### src/rtl/hazard_pkg.sv
// Shared types and constants for the pipeline hazard controller.
package hazard_pkg;

    typedef enum logic [1:0] {
        FWD_NONE = 2'b00,
        FWD_WB   = 2'b01,
        FWD_MEM  = 2'b10
    } fwd_sel_e;

    typedef enum logic {
        RUN      = 1'b0,
        MEM_WAIT = 1'b1
    } hz_state_e;

    localparam logic [31:0] NOP_INSTR = 32'h00000013;
    localparam logic [4:0]  REG_X0    = 5'd0;

    // x0 is hardwired to zero, so it never produces a real dependency.
    function automatic logic reg_match(input logic [4:0] rd, input logic [4:0] rs);
        return (rd != REG_X0) && (rd == rs);
    endfunction

endpackage

### src/rtl/hazard_ctrl_forward_unit.sv
// E-stage operand forwarding select: M-stage result wins over W-stage result.
module forward_unit
    import hazard_pkg::*;
(
    input  logic [4:0] rs_e_i,
    input  logic [4:0] rd_m_i,
    input  logic [4:0] rd_w_i,
    input  logic       reg_write_m_i,
    input  logic       reg_write_w_i,
    output logic [1:0] fwd_sel_o
);

    always_comb begin
        fwd_sel_o = FWD_NONE;
        if (reg_write_m_i && reg_match(rd_m_i, rs_e_i)) begin
            fwd_sel_o = FWD_MEM;
        end else if (reg_write_w_i && reg_match(rd_w_i, rs_e_i)) begin
            fwd_sel_o = FWD_WB;
        end
    end

endmodule

### src/rtl/hazard_ctrl.sv
// Pipeline stall/flush/forwarding sequencer for the 5-stage core.
// Performance counters are built only when HAZARD_PERF_CNT_EN is defined.
module hazard_ctrl
    import hazard_pkg::*;
#(
    parameter int MEM_TIMEOUT = 16,
    parameter int PERF_W      = 32
) (
    input  logic              clk,
    input  logic              rst_n,
    input  logic [4:0]        Rs1D,
    input  logic [4:0]        Rs2D,
    input  logic [4:0]        Rs1E,
    input  logic [4:0]        Rs2E,
    input  logic [4:0]        RdE,
    input  logic [4:0]        RdM,
    input  logic [4:0]        RdW,
    input  logic              RegWriteM,
    input  logic              RegWriteW,
    input  logic              ResultSrcE0,
    input  logic              PCSrcE,
    input  logic              MemReqM,
    input  logic              MemReadyM,
    output logic              StallF,
    output logic              StallD,
    output logic              StallE,
    output logic              StallM,
    output logic              FlushD,
    output logic              FlushE,
    output logic [1:0]        ForwardAE,
    output logic [1:0]        ForwardBE,
    output logic              MemErr,
    output logic [PERF_W-1:0] StallCnt,
    output logic [PERF_W-1:0] FlushCnt,
    output logic              DbgState
);

    localparam int CNT_W = (MEM_TIMEOUT < 1) ? 1 : $clog2(MEM_TIMEOUT + 1);
    localparam logic [CNT_W-1:0] CNT_ONE = CNT_W'(1);
    localparam logic [CNT_W-1:0] CNT_MAX = CNT_W'(MEM_TIMEOUT);

    hz_state_e        state_q, state_d;
    logic [CNT_W-1:0] wait_cnt_q, wait_cnt_d;
    logic             flush_pend_q;
    logic             mem_hold;
    logic             load_use;
    logic [1:0]       fwd_a, fwd_b;

    forward_unit u_fwd_a (
        .rs_e_i        (Rs1E),
        .rd_m_i        (RdM),
        .rd_w_i        (RdW),
        .reg_write_m_i (RegWriteM),
        .reg_write_w_i (RegWriteW),
        .fwd_sel_o     (fwd_a)
    );

    forward_unit u_fwd_b (
        .rs_e_i        (Rs2E),
        .rd_m_i        (RdM),
        .rd_w_i        (RdW),
        .reg_write_m_i (RegWriteM),
        .reg_write_w_i (RegWriteW),
        .fwd_sel_o     (fwd_b)
    );

    // E holds reset garbage while the post-reset flush is pending; never forward into it.
    assign ForwardAE = flush_pend_q ? FWD_NONE : fwd_a;
    assign ForwardBE = flush_pend_q ? FWD_NONE : fwd_b;
    assign DbgState  = (state_q == MEM_WAIT);

    always_ff @(posedge clk or negedge rst_n) begin
        if (!rst_n) begin
            state_q      <= RUN;
            wait_cnt_q   <= '0;
            flush_pend_q <= 1'b1;
        end else begin
            state_q      <= state_d;
            wait_cnt_q   <= wait_cnt_d;
            flush_pend_q <= 1'b0;
        end
    end

    always_comb begin
        state_d    = state_q;
        wait_cnt_d = wait_cnt_q;
        mem_hold   = 1'b0;
        MemErr     = 1'b0;
        case (state_q)
            RUN: begin
                if (!flush_pend_q && MemReqM && !MemReadyM) begin
                    mem_hold   = 1'b1;
                    state_d    = MEM_WAIT;
                    wait_cnt_d = CNT_ONE;
                end
            end
            MEM_WAIT: begin
                if (MemReadyM) begin
                    state_d    = RUN;
                    wait_cnt_d = '0;
                end else if (wait_cnt_q == CNT_MAX) begin
                    // Abandon the access: release the pipe and report once.
                    state_d    = RUN;
                    wait_cnt_d = '0;
                    MemErr     = 1'b1;
                end else begin
                    mem_hold   = 1'b1;
                    wait_cnt_d = wait_cnt_q + CNT_ONE;
                end
            end
            default: begin
                state_d    = RUN;
                wait_cnt_d = '0;
            end
        endcase
    end

    assign load_use = ResultSrcE0 && (reg_match(RdE, Rs1D) || reg_match(RdE, Rs2D));

    always_comb begin
        StallF = 1'b0;
        StallD = 1'b0;
        StallE = 1'b0;
        StallM = 1'b0;
        FlushD = 1'b0;
        FlushE = 1'b0;
        if (flush_pend_q) begin
            FlushD = 1'b1;
            FlushE = 1'b1;
        end else if (mem_hold) begin
            StallF = 1'b1;
            StallD = 1'b1;
            StallE = 1'b1;
            StallM = 1'b1;
        end else if (PCSrcE) begin
            FlushD = 1'b1;
            FlushE = 1'b1;
        end else if (load_use) begin
            StallF = 1'b1;
            StallD = 1'b1;
            FlushE = 1'b1;
        end
    end

`ifdef HAZARD_PERF_CNT_EN
    logic [PERF_W-1:0] stall_cnt_q, flush_cnt_q;

    always_ff @(posedge clk or negedge rst_n) begin
        if (!rst_n) begin
            stall_cnt_q <= '0;
            flush_cnt_q <= '0;
        end else begin
            if (StallF) stall_cnt_q <= stall_cnt_q + PERF_W'(1);
            if (FlushE) flush_cnt_q <= flush_cnt_q + PERF_W'(1);
        end
    end

    assign StallCnt = stall_cnt_q;
    assign FlushCnt = flush_cnt_q;
`else
    assign StallCnt = '0;
    assign FlushCnt = '0;
`endif

endmodule

### config.mk
export PLATFORM = asap7
export DESIGN_NAME = hazard_ctrl
export DESIGN_NICKNAME = d
export VERILOG_FILES = /design/src/rtl/hazard_pkg.sv /design/src/rtl/hazard_ctrl_forward_unit.sv /design/src/rtl/hazard_ctrl.sv
export SDC_FILE = /design/constraint.sdc
export NUM_CORES = 1
export LEC_CHECK = 0
export BUFFER_PORTS_ARGS = -buffer_cell BUFx2_ASAP7_75t_R
export CORE_MARGIN = 0.75
export CORE_UTILIZATION = 30
export CORNER = BC
export DETAILED_ROUTE_END_ITERATION = 16
export PLACE_DENSITY = 0.66
export SETUP_SLACK_MARGIN = 20.0
export SLEW_MARGIN = 30
export SYNTH_ARGS = -nofsm -noshare
export SYNTH_HDL_FRONTEND = slang
export SYNTH_SLANG_ARGS = --single-unit
### constraint.sdc
# times in ps, capacitances in fF
create_clock -name clk -period 150 [get_ports clk]
set_clock_uncertainty 5 [all_clocks]
set_input_delay 15 -clock clk [delete_from_list [all_inputs] [get_ports clk]]
set_output_delay 15 -clock clk [all_outputs]
set_load 1 [all_outputs]
# [After elaboration in Yosys (flattened, before gate mapping)]
# Cells that the tools add are included.
[word_totals] wordCells=61 in_bits=43 out_inout_bits=76 reg_bits=7
[op_classes] n_bitwise=1 n_reduce_logical=19 n_eq_ne=8 add_sub_neg=1 muxes=29
[op_table] cell="$eq 5x5->1" n=6
[op_table] cell="$mux 1" n=20
[op_table] cell="$mux 5" n=3
[op_table] cell="$reduce_bool 5->1" n=3
[op_table] cell="$logic_and 1x1->1" n=13
[op_table] cell="$pmux 5 s2" n=1
[op_table] cell="$mux 2" n=4
[op_table] cell="$add 5x1->5 const B" n=1
[op_table] cell="$eq 5x5->1 const B" n=1
[op_table] cell="$logic_not 1->1" n=2
[op_table] cell="$ne 2x2->1 const B" n=1
[op_table] cell="$pmux 1 s2" n=1
[op_table] cell="$logic_or 1x1->1" n=1
[op_table] cell="$not 1->1" n=1

# [Logic depth before layout (Yosys ltp)]
# Gate-level depths: netlist of run 1.
[depth] word_depth=8 mapped_depth=6

# [Cells and area by module]
# Synthesis of run 1 repeated with hierarchy kept, for this count alone.
[hier_totals] hier_cells=181 hier_area_um2=19.887
[by_module_without_submodules] module="hazard_ctrl" cells_per_inst=139 area_each_um2=14.376 n_inst=1
[by_module_without_submodules] module="forward_unit" cells_per_inst=21 area_each_um2=2.756 n_inst=2

# [Worst setup path after synthesis of run 1]
# No wires, ideal clock.
[synth_path] path_kind="register to output" startpoint="reg wait_cnt_q[0]" endpoint="out StallF" required_ps=130.0 slack_ps=-18.5 path_stages_with_launch=7 arrival_time_ps=148.5 cell_sequence="DFFASRHQNx1 BUFx6f AND4x2 NAND3x1 AND2x4 AO21x2 BUFx2"
[synth_via] elab_chain_len=6
[synth_lines] element="from (decl)" line="hazard_ctrl.sv:43" rtl="logic [CNT_W-1:0] wait_cnt_q, wait_cnt_d;"
[synth_lines] element="from (signal assigned)" line="hazard_ctrl.sv:79" rtl="wait_cnt_q <= wait_cnt_d;"
[synth_lines] element="$eq 5x5->1" line="hazard_ctrl.sv:101" rtl="end else if (wait_cnt_q == CNT_MAX) begin"
[synth_lines] element="$mux 1" line="hazard_ctrl.sv:101"
[synth_lines] element="$mux 1" line="hazard_ctrl.sv:98" rtl="if (MemReadyM) begin"
[synth_lines] element="$pmux 1 s2" line="hazard_ctrl.sv:89" rtl="case (state_q)"
[synth_lines] element="$mux 1 (2 in series)"
[synth_lines] element="to (decl)" line="hazard_ctrl.sv:24" rtl="output logic StallF,"
# Every way passes these cells.

# [Worst setup path in the final report of run 1]
[layout_path] startpoint="reg wait_cnt_q[3]" endpoint="out StallD"
[layout_via] elab_chain_len=6
[layout_lines] element="$eq 5x5->1" line="hazard_ctrl.sv:101"
[layout_lines] element="$mux 1" line="hazard_ctrl.sv:101"
[layout_lines] element="$mux 1" line="hazard_ctrl.sv:98"
[layout_lines] element="$pmux 1 s2" line="hazard_ctrl.sv:89"
[layout_lines] element="$mux 1" line="hazard_ctrl.sv:130" rtl="end else if (mem_hold) begin"
[layout_lines] element="$mux 1" line="hazard_ctrl.sv:127" rtl="if (flush_pend_q) begin"
[layout_lines] element="to (decl)" line="hazard_ctrl.sv:25" rtl="output logic StallD,"
# Every way passes these cells.

==> reports/results.tsv, run 1 <==
metric	value	unit
port_buffers	54	
die_y	9.41	um
yosysWarnings	1	
drt_pass1_iterations	2	
dieArea	88.6	um2
instances_no_fill	306	
core-area	61.7	um2
synth-simple-area-share	0.185	
post_drt_via_cell_ratio	4.80	
vdd_ir_drop_max	2.47	mV
route.detailed.drc	0	
cts.htree.levels	1	
synthTopCellsByCount	BUFx2, XNOR2x2, XOR2x2, INVx1, DFFASRHQNx1	
drive_above_1_share	0.512	
placed_cells	294	
synthDistinctLibCells	33	
violations	negative setup slack	
drtIter0Drc	15	
post-synth-top-area-fraction	0.260	
cp.required	130	ps
ant_nets	0	
synthCells	169	
setup_violations	15	
synth_area_leaders	BUFx2, XNOR2x2, DFFASRHQNx1	
finalHoldViolations	0	
grt_pass1_wl	614	um
start_util	0.304	
grt_pass1_vias	1509	
wl	391	um
seq_area_frac_synth	0.141	
critical_path_class	reg -> out	
syn_to_final_growth	32.3	%
wl_per_cell	1.28	um
hold_path_class	in -> async	
pwr_density_cell	13200	nW/um2
rsz0062_at_grt	true	
synth_comb_area_leader	buffers and inverters	
crit_path_start_kind	flip-flop	
fp.dieW	9.41	um
ios	119	
synth_top_area_cell	BUFx2	
gp_congestion	0.550	
synthXorXnorAreaFrac	0.265	
grt_usage	0.0533	
syn_area	18.8	um2
tightest_slew	26.3	ps
synthAdderAreaFrac	0	
tritoncts	built	
wl_m2	134	um
synth_ff_type	DFFASRHQNx1	
fmax	5.39	GHz
clk_pin_slew	11	ps
grt_max_degree	8	
status	finished with violations	
synth-compound-area-share	0.109	
layout_setup_ws	-35.4	ps
dp_hpwl	359	um
worstPathArrival	165	ps
avgSynthCellArea	0.111	um2
min_period	185	ps
max-slew-margin-rel	0.918	
wl_m3	158	um
clock_latency	27	ps
min_period_over_period	1.24	
grt_overflow	0	
cts.sink_count	7	
clock_path_buffers	2	
path_max_fanout	4	
cts_root_buf	BUFx2	
p_leak	0.0151	uW
maxSlewViolCount	0	
synth-async-reset-ratio	1.00	
fp-row-count	29	
cap_violations	0	
setup.worst_path.start	wait_cnt_q[3]	
ys_ff_latch	7	
final_nets	292	
synth_most_common_cell	BUFx2	
cts_made_buffers	3	
wl_m4	52	um
holdWs	2.95	ps
n_antenna_cell	0	
crit_path_end_kind	primary output	
vias	1468	
worstReg2RegStart	DbgState	
==> cell type report <==
class / instances / area, um2
fillers: 350 / 36.9
multi-input cells: 82 / 10.5
repair buffers: 74 / 6.18
tie cells: 72 / 3.15
flip-flops and latches: 7 / 2.65
well taps: 58 / 1.69
inverters: 9 / 0.408
clock buffers: 4 / 0.292
==> path summary, 6_finish.rpt <==
kind / to / slack (ps) / depth (start not counted)
max in group asynchronous: flush_pend_q / 116 / 3
worst max-delay path: StallD / -35 / 5
worst max register to register: wait_cnt_q[3] / -15 / 6
min in group clk: wait_cnt_q[1] / 11 / 3
worst min-delay path: wait_cnt_q[2] / 3 / 3
worst min register to register: wait_cnt_q[4] / 44 / 2
==> worst max-delay path, cell delays in order, from the launching register on <==
cell	delay (ps)
DFFASRHQNx1	42
AND4x2	30
NAND3x1	12
AND2x4	20
AO21x2	19
BUFx3	13
==> repair_timing <==
action,in CTS,in global routing
cloned,0,0
pin swaps,11,6
resized for setup,10,8
setup endpoints to repair,16,16
hold buffers,2,0
hold endpoints to repair,7,0
setup buffers,3,3
==> per-layer routing <==
layer / up-vias / share of wire / global-route usage
M1: 579 / - / -
M2: 679 / 0.34 / 0.0979
M3: 146 / 0.40 / 0.0932
M4: 64 / 0.13 / 0.0368
M5: 0 / 0.12 / 0.0366
M6: 0 / 0 / 0
M7: - / 0 / 0
==> sequential cells by signal (all words and copies together), names as in the netlist <==
| name | cells |
|---|---|
| wait_cnt_q | 5 |
| DbgState | 1 |
| flush_pend_q | 1 |
==> cells by family after synthesis <==
group                  Yosys count
AO/OA/AOI/OAI                   17
XOR/XNOR                        31
buffers and inverters           78
flip-flops                       7
other                            2
AND/OR/NAND/NOR                 34
==> layout by cell type, fill, tap and decap left out <==
cell          n
OAI22x1       2
TIEHIx1       7
AO221x2       1
OA21x2        5
BUFx6f        6
AND4x2        2
NAND2x1       5
AO21x2        2
BUFx2        48
AND4x1        4
OR4x2         1
OR5x1         4
DFFASRHQNx1   7
OR4x1         1
AND2x4        1
AND2x2        1
INVx2         1
OR3x1         2
TIELOx1      65
INVx1         8
NOR2x1        2
OR3x4         1
NAND3x1       1
OR2x2         1
AO31x2        1
XNOR2x2      21
XOR2x2       10
OAI21x1       3
AO21x1        2
AND3x1        6
BUFx3        24
AND5x1        2
OA211x2       1
==> where the power goes <==
| group | leakage [uW] | total [uW] | internal (uW) | switching, uW |
|---|---|---|---|---|
| sequential | 0.000749 | 60.5 | 56.6 | 3.86 |
| combinational | 0.0141 | 206 | 121 | 85.6 |
| clock | 0.000174 | 60.5 | 35.1 | 25.4 |
| total | 0.0151 | 327 | 212 | 115 |
==> stage by stage <==
stage / cell area [um2] / total power (uW) / worst slack [ps] / utilization / setup TNS [ps]
6_report: 24.9 / 327 / -35.4 / 0.403 / -310
3_3_place_gp: 23.4 / 248 / -4.53 / 0.379 / -19.8
4_1_cts: 24.3 / 316 / -36.2 / 0.394 / -274
5_1_grt: 24.9 / 342 / -40.4 / 0.403 / -382
3_5_place_dp: 23.4 / 249 / -5.50 / 0.379 / -24.9
2_1_floorplan: 21.9 / 235 / -16.1 / - / -19.4
No activity file was read; power rests on OpenSTA's default activity.
==> inputs of run 2 (changes only) <==
--- a/constraint.sdc
+++ b/constraint.sdc
@@ -5,2 +5,2 @@
 set_output_delay 15 -clock clk [all_outputs]
-set_load 1 [all_outputs]
+set_load 5 [all_outputs]
==> run 2 against run 1 <==
Effect of this change:
- the run still ends with negative setup slack unresolved
- via count up 0.61%
- sequential cell count unchanged
- cell count up 2.0%
- register-to-register slack better by 14 ps
- total power up 20%
- sequential power up 0.7%
- worst hold slack worse by 1.4 ps
- critical path depth unchanged
- sequential share of layout area down 0.41 points
- wire length up 1.5%
- count of clock-buffer cells in the layout unchanged
- largest cell class unchanged
==> reports/results.tsv, run 2 (same netlist as run 1, synthesis figures left out) <==
metric	value	unit
status	finished with violations	
violations	negative setup slack	
ant_nets	0	
start_util	0.304	
placed_cells	298	
path_max_fanout	4	
layout_commonest_cell	TIELOx1	
fp-row-count	29	
final_nets	298	
drive_above_1_share	0.539	
clock_latency	28	ps
top_usage_layer	M3	
instances_no_fill	312	
grt_overflow	0	
vdd_ir_drop_max	3.50	mV
largest_register_ffs	5	
port_buffers	54	
holdWs	1.51	ps
vias	1477	
post_drt_via_cell_ratio	4.73	
cts.sink_count	7	
wl_per_cell	1.27	um
grt_pass1_vias	1657	
grt_use_m4	0.0420	
dieArea	88.6	um2
pwr_density_cell	15200	nW/um2
cpMaxStageDelayCell	DFFASRHQNx1	
crit_path_start_kind	flip-flop	
n_fill_cell	362	
setup_violations	10	
max-slew-margin-rel	0.913	
gp_congestion	0.542	
cts_made_buffers	3	
fmax	5.30	GHz
grt_pass1_wl	661	um
hold_path_class	in -> async	
use_m2	0.100	
cts.htree.levels	1	
layout_setup_ws	-38.5	ps
min_period	189	ps
clock_path_buffers	2	
ios	119	
dp_hpwl	364	um
min_period_over_period	1.26	
cts_root_buf	BUFx2	
tritoncts	built	
p_leak	0.0161	uW
maxSlewViolCount	0	
drt_pass1_iterations	2	
crit_path_end_kind	primary output	
cp.required	130	ps
critical_path_class	reg -> out	
core-area	61.7	um2
final_cell_mix	TIELOx1, BUFx2, BUFx3	
route.detailed.drc	0	
top_register	wait_cnt_q	
crit_family	simple AND/OR/NAND/NOR gates	
clk_pin_slew	12	ps
drtIter0Drc	16	
path_buf_inv	1	
die_y	9.41	um
fp.dieW	9.41	um
wl	397	um
cp_cell_sequence	AND4x2, NAND3x2, AND2x4, AO21x2, BUFx3	
rsz0062_at_grt	true	
grt_max_degree	8	
m3_usage	0.103	
n_antenna_cell	0	
tightest_slew	27.8	ps
worstPathArrival	169	ps
syn_to_final_growth	37.6	%
cap_violations	0	
grt_usage	0.0569	
slowest_delay	43	ps
finalHoldViolations	0	
run 2: changes by cell type in the layout (fill, tap and decap cells not counted), sizes merged:
cell  previous run  this run
BUF             78        84
run 2: what timing repair did:
| item | CTS | global route |
|---|---|---|
| endpoints found under the setup margin | 16 | 17 |
| setup buffers | 7 | 1 |
| hold endpoints to repair | 7 | 0 |
| pin swaps | 10 | 7 |
| gates resized for setup | 27 | 4 |
| hold buffers | 2 | 0 |
run 2: worst min-delay path, delay by kind of cell:
kind / cells / cell delay, ps
buffers and inverters: 3 / 42
run 2: power breakdown:
group,switching (uW),internal [uW]
sequential,4.37,56.5
combinational,146,124
clock,27.7,35.1
total,178,216
run 2: area by class of cell:
class | instances | area [um2] | share of cell area
Multi-Input combinational cell | 82 | 10.7 | 0.412
Tie cell | 72 | 3.15 | 0.122
Clock buffer | 4 | 0.292 | 0.0113
Sequential cell | 7 | 2.65 | 0.103
Inverter | 9 | 0.423 | 0.0163
Timing Repair Buffer | 80 | 7.00 | 0.271
Tap cell | 58 | 1.69 | 0.0654
run 2: metal layers:
metal	vias up	routed length, um	part of all wire
M1	590	-	-
M2	680	126	0.32
M3	137	166	0.42
M4	70	54	0.14
M5	0	48	0.12
M6	0	0	0
M7	-	0	0
run 2: metrics by stage:
step	setup TNS (ps)	setup WS, ps	util	instance area [um2]	power (uW)
finish	-297	-38.5	0.419	25.9	394
global route	-359	-42.7	0.419	25.9	408
CTS	-300	-39.7	0.413	25.5	388
detailed placement	-78.1	-14.0	0.386	23.8	311
global placement	-69.7	-12.5	0.386	23.8	310
floorplan	-72.0	-32.5	-	22.0	296
run 2: final timing paths:
path / slack, ps / startpoint / cells past startpoint / to
max in group asynchronous: 117 / rst_n / 3 / flush_pend_q
worst min-delay path: 2 / rst_n / 3 / DbgState
min in group clk: 5 / MemReadyM / 3 / wait_cnt_q[1]
worst min register to register: 44 / wait_cnt_q[4] / 2 / wait_cnt_q[4]
worst max register to register: -0.9 / wait_cnt_q[1] / 5 / wait_cnt_q[3]
worst max-delay path: -39 / wait_cnt_q[3] / 5 / StallF
==> inputs of run 3 (changes only) <==
ABC_AREA = 1   (was default)
PLACE_DENSITY = default   (was 0.66)
TNS_END_PERCENT = 30   (was default)
==> run 3 against run 2 <==
Effect of this change:
- the run still ends with negative setup slack unresolved
- via count is 1.8% higher
- area after synthesis is 4.9% higher
- first-iteration DRC count is 6.3% higher
- wire length is 2.3% lower
- cell area is 0.79% higher
- global-route usage is 0.51 points lower
- critical path type unchanged
- largest cell class unchanged
- largest power group unchanged
==> reports/results.tsv, run 3 <==
metric	value	unit
place_ws	-16.3	ps
synth-async-reset-ratio	1.00	
ys_ff_latch	7	
status	finished with violations	
cp.required	130	ps
n_fill_cell	362	
pwr-share-seq	0.154	
violations	negative setup slack	
layout_commonest_cell	TIELOx1	
clk_pin_slew	13	ps
clock_path_buffers	2	
grt_pass1_wl	611	um
wl_m3	135	um
fp-row-count	29	
dp_hpwl	369	um
final_cell_mix	TIELOx1, BUFx2, BUFx3	
hold_path_class	in -> reg	
port_buffers	54	
p_clk_frac	0.227	
wl_per_cell	1.20	um
start_util	0.313	
grt_usage	0.0518	
fp.dieW	9.61	um
sw_frac_of_total	0.446	
clock_latency	28	ps
path_max_fanout	4	
setup-tns-final	-346	ps
crit_path_end_kind	primary output	
cts.htree.levels	1	
vdd_ir_drop_max	2.35	mV
post-synth-top-area-fraction	0.244	
gp_congestion	0.549	
cts.sink_count	7	
tritoncts	built	
setup_violations	11	
critical_path_class	reg -> out	
drtIter0Drc	17	
finalHoldViolations	0	
instances_no_fill	324	
synthDistinctLibCells	31	
avgSynthCellArea	0.106	um2
top_register	wait_cnt_q	
layout_setup_ws	-44.6	ps
wl_m4	56	um
core-area	63.0	um2
drt_pass1_iterations	2	
cap_violations	0	
max-slew-margin-rel	0.903	
syn_to_final_growth	32.2	%
vias	1504	
maxSlewViolCount	0	
seq_area_frac_synth	0.135	
n_antenna_cell	0	
wl	388	um
yosysWarnings	1	
crit_path_start_kind	flip-flop	
grt_overflow	0	
p_comb_frac	0.619	
min_period_over_period	1.30	
min_period	195	ps
tightest_slew	31.1	ps
dieArea	92.3	um2
placed_cells	315	
rsz0062_at_grt	true	
synthCells	186	
pwr_density_cell	16900	nW/um2
grt_max_degree	8	
ant_nets	0	
synthTopCellsByCount	BUFx2, XNOR2x2, NOR2x1, INVx1, NAND2x1	
p_leak	0.0152	uW
worstPathArrival	175	ps
synth_top_area_cell	BUFx2	
cts_made_buffers	3	
final_nets	310	
synth_area_leaders	BUFx2, XNOR2x2, DFFASRHQNx1	
route.detailed.drc	0	
synth_most_common_cell	BUFx2	
grt_pass1_vias	1601	
syn_area	19.7	um2
die_y	9.61	um
internal_power	244	uW
ios	119	
post_drt_via_cell_ratio	4.64	
fmax	5.14	GHz
cts_root_buf	BUFx2	
drive_above_1_share	0.455	
largest_register_ffs	5	
wl_m2	143	um
power.switching	196	uW
synth_ff_type	DFFASRHQNx1	
[run 3: cell types whose count changed in the layout (fill, tap and decap cells not counted), moves of 3 or more]
cell / change
BUFx6f: -5
NAND2x1: +5
NOR2x1: +14
XOR2x2: -4
BUFx3: -4
AOI21x1: +3
INVx1: +6
OR2x2: +3
OR5x1: -4
[run 3: per-layer routing]
layer | global-route usage | up-vias | share of wire
M7 | 0 | - | 0
M6 | 0 | 0 | 0
M5 | 0.0411 | 0 | 0.14
M4 | 0.0311 | 61 | 0.14
M3 | 0.0798 | 141 | 0.35
M2 | 0.108 | 689 | 0.37
M1 | - | 613 | -
[run 3: path summary, 6_finish.rpt]
path,from,endpoint,slack [ps],cells past startpoint
min in group asynchronous,rst_n,wait_cnt_q[1],11,4
min,MemReadyM,DbgState,10,4
min reg2reg,wait_cnt_q[3],wait_cnt_q[3],48,2
max,flush_pend_q,ForwardBE[0],-45,7
max in group asynchronous,rst_n,flush_pend_q,107,4
max reg2reg,flush_pend_q,wait_cnt_q[3],0.6,6
[run 3: cells by family (layout without fill, tap and decap cells)]
logic type / Yosys count / in the layout / share of synthesized area
compound gates: 23 / 23 / 0.141
xor+xnor: 25 / 25 / 0.203
buf+inv: 82 / 92 / 0.286
flops: 7 / 7 / 0.135
other cells: 2 / 72 / 0.00444
simple gates: 47 / 47 / 0.231
[run 3: power groups by stage]
| stage | clock network [uW] | registers, uW | logic [uW] |
|---|---|---|---|
| after detailed placement | 0 | 69.2 | 262 |
| after global placement | 0 | 68.9 | 262 |
| after floorplan | 0 | 74.3 | 226 |
| after global routing | 106 | 68.3 | 284 |
| after CTS | 101 | 68.0 | 269 |
| final | 100 | 67.8 | 272 |
[run 3: final cells by class]
cell class | count | area (um2) | share of cell area
tie cells | 72 | 3.15 | 0.121
multi-input cells | 95 | 11.3 | 0.435
repair buffers | 73 | 6.07 | 0.233
flip-flops and latches | 7 | 2.65 | 0.102
clock buffers | 4 | 0.452 | 0.0173
well taps | 58 | 1.69 | 0.0649
inverters | 15 | 0.729 | 0.0280
[run 3: repair_timing]
item                                    4_1_cts  5_1_grt
resized for setup                            18        7
cloned                                        0        0
hold endpoints to repair                      7        0
endpoints found under the setup margin       17       17
pin swaps                                     6        5
setup buffers                                 2        0
hold buffers                                  3        0
[run 3: per-stage QoR]
stage	util	area (um2)	hold slack [ps]	total power, uW
3_3_place_gp	0.392	24.7	15.0	331
4_1_cts	0.411	25.9	10.1	438
3_5_place_dp	0.392	24.7	14.9	331
5_1_grt	0.414	26.1	9.69	458
6_report	0.414	26.1	10.4	440
2_1_floorplan	-	22.9	-15.8	301
[run 3: critical path, cell delays in order, from the launching register on]
cell         delay (ps)
DFFASRHQNx1          46
BUFx3                19
OA211x2              26
NAND2x1               9
NOR2x1               10
NAND2x1               9
NOR2x1                8
BUFx3                17
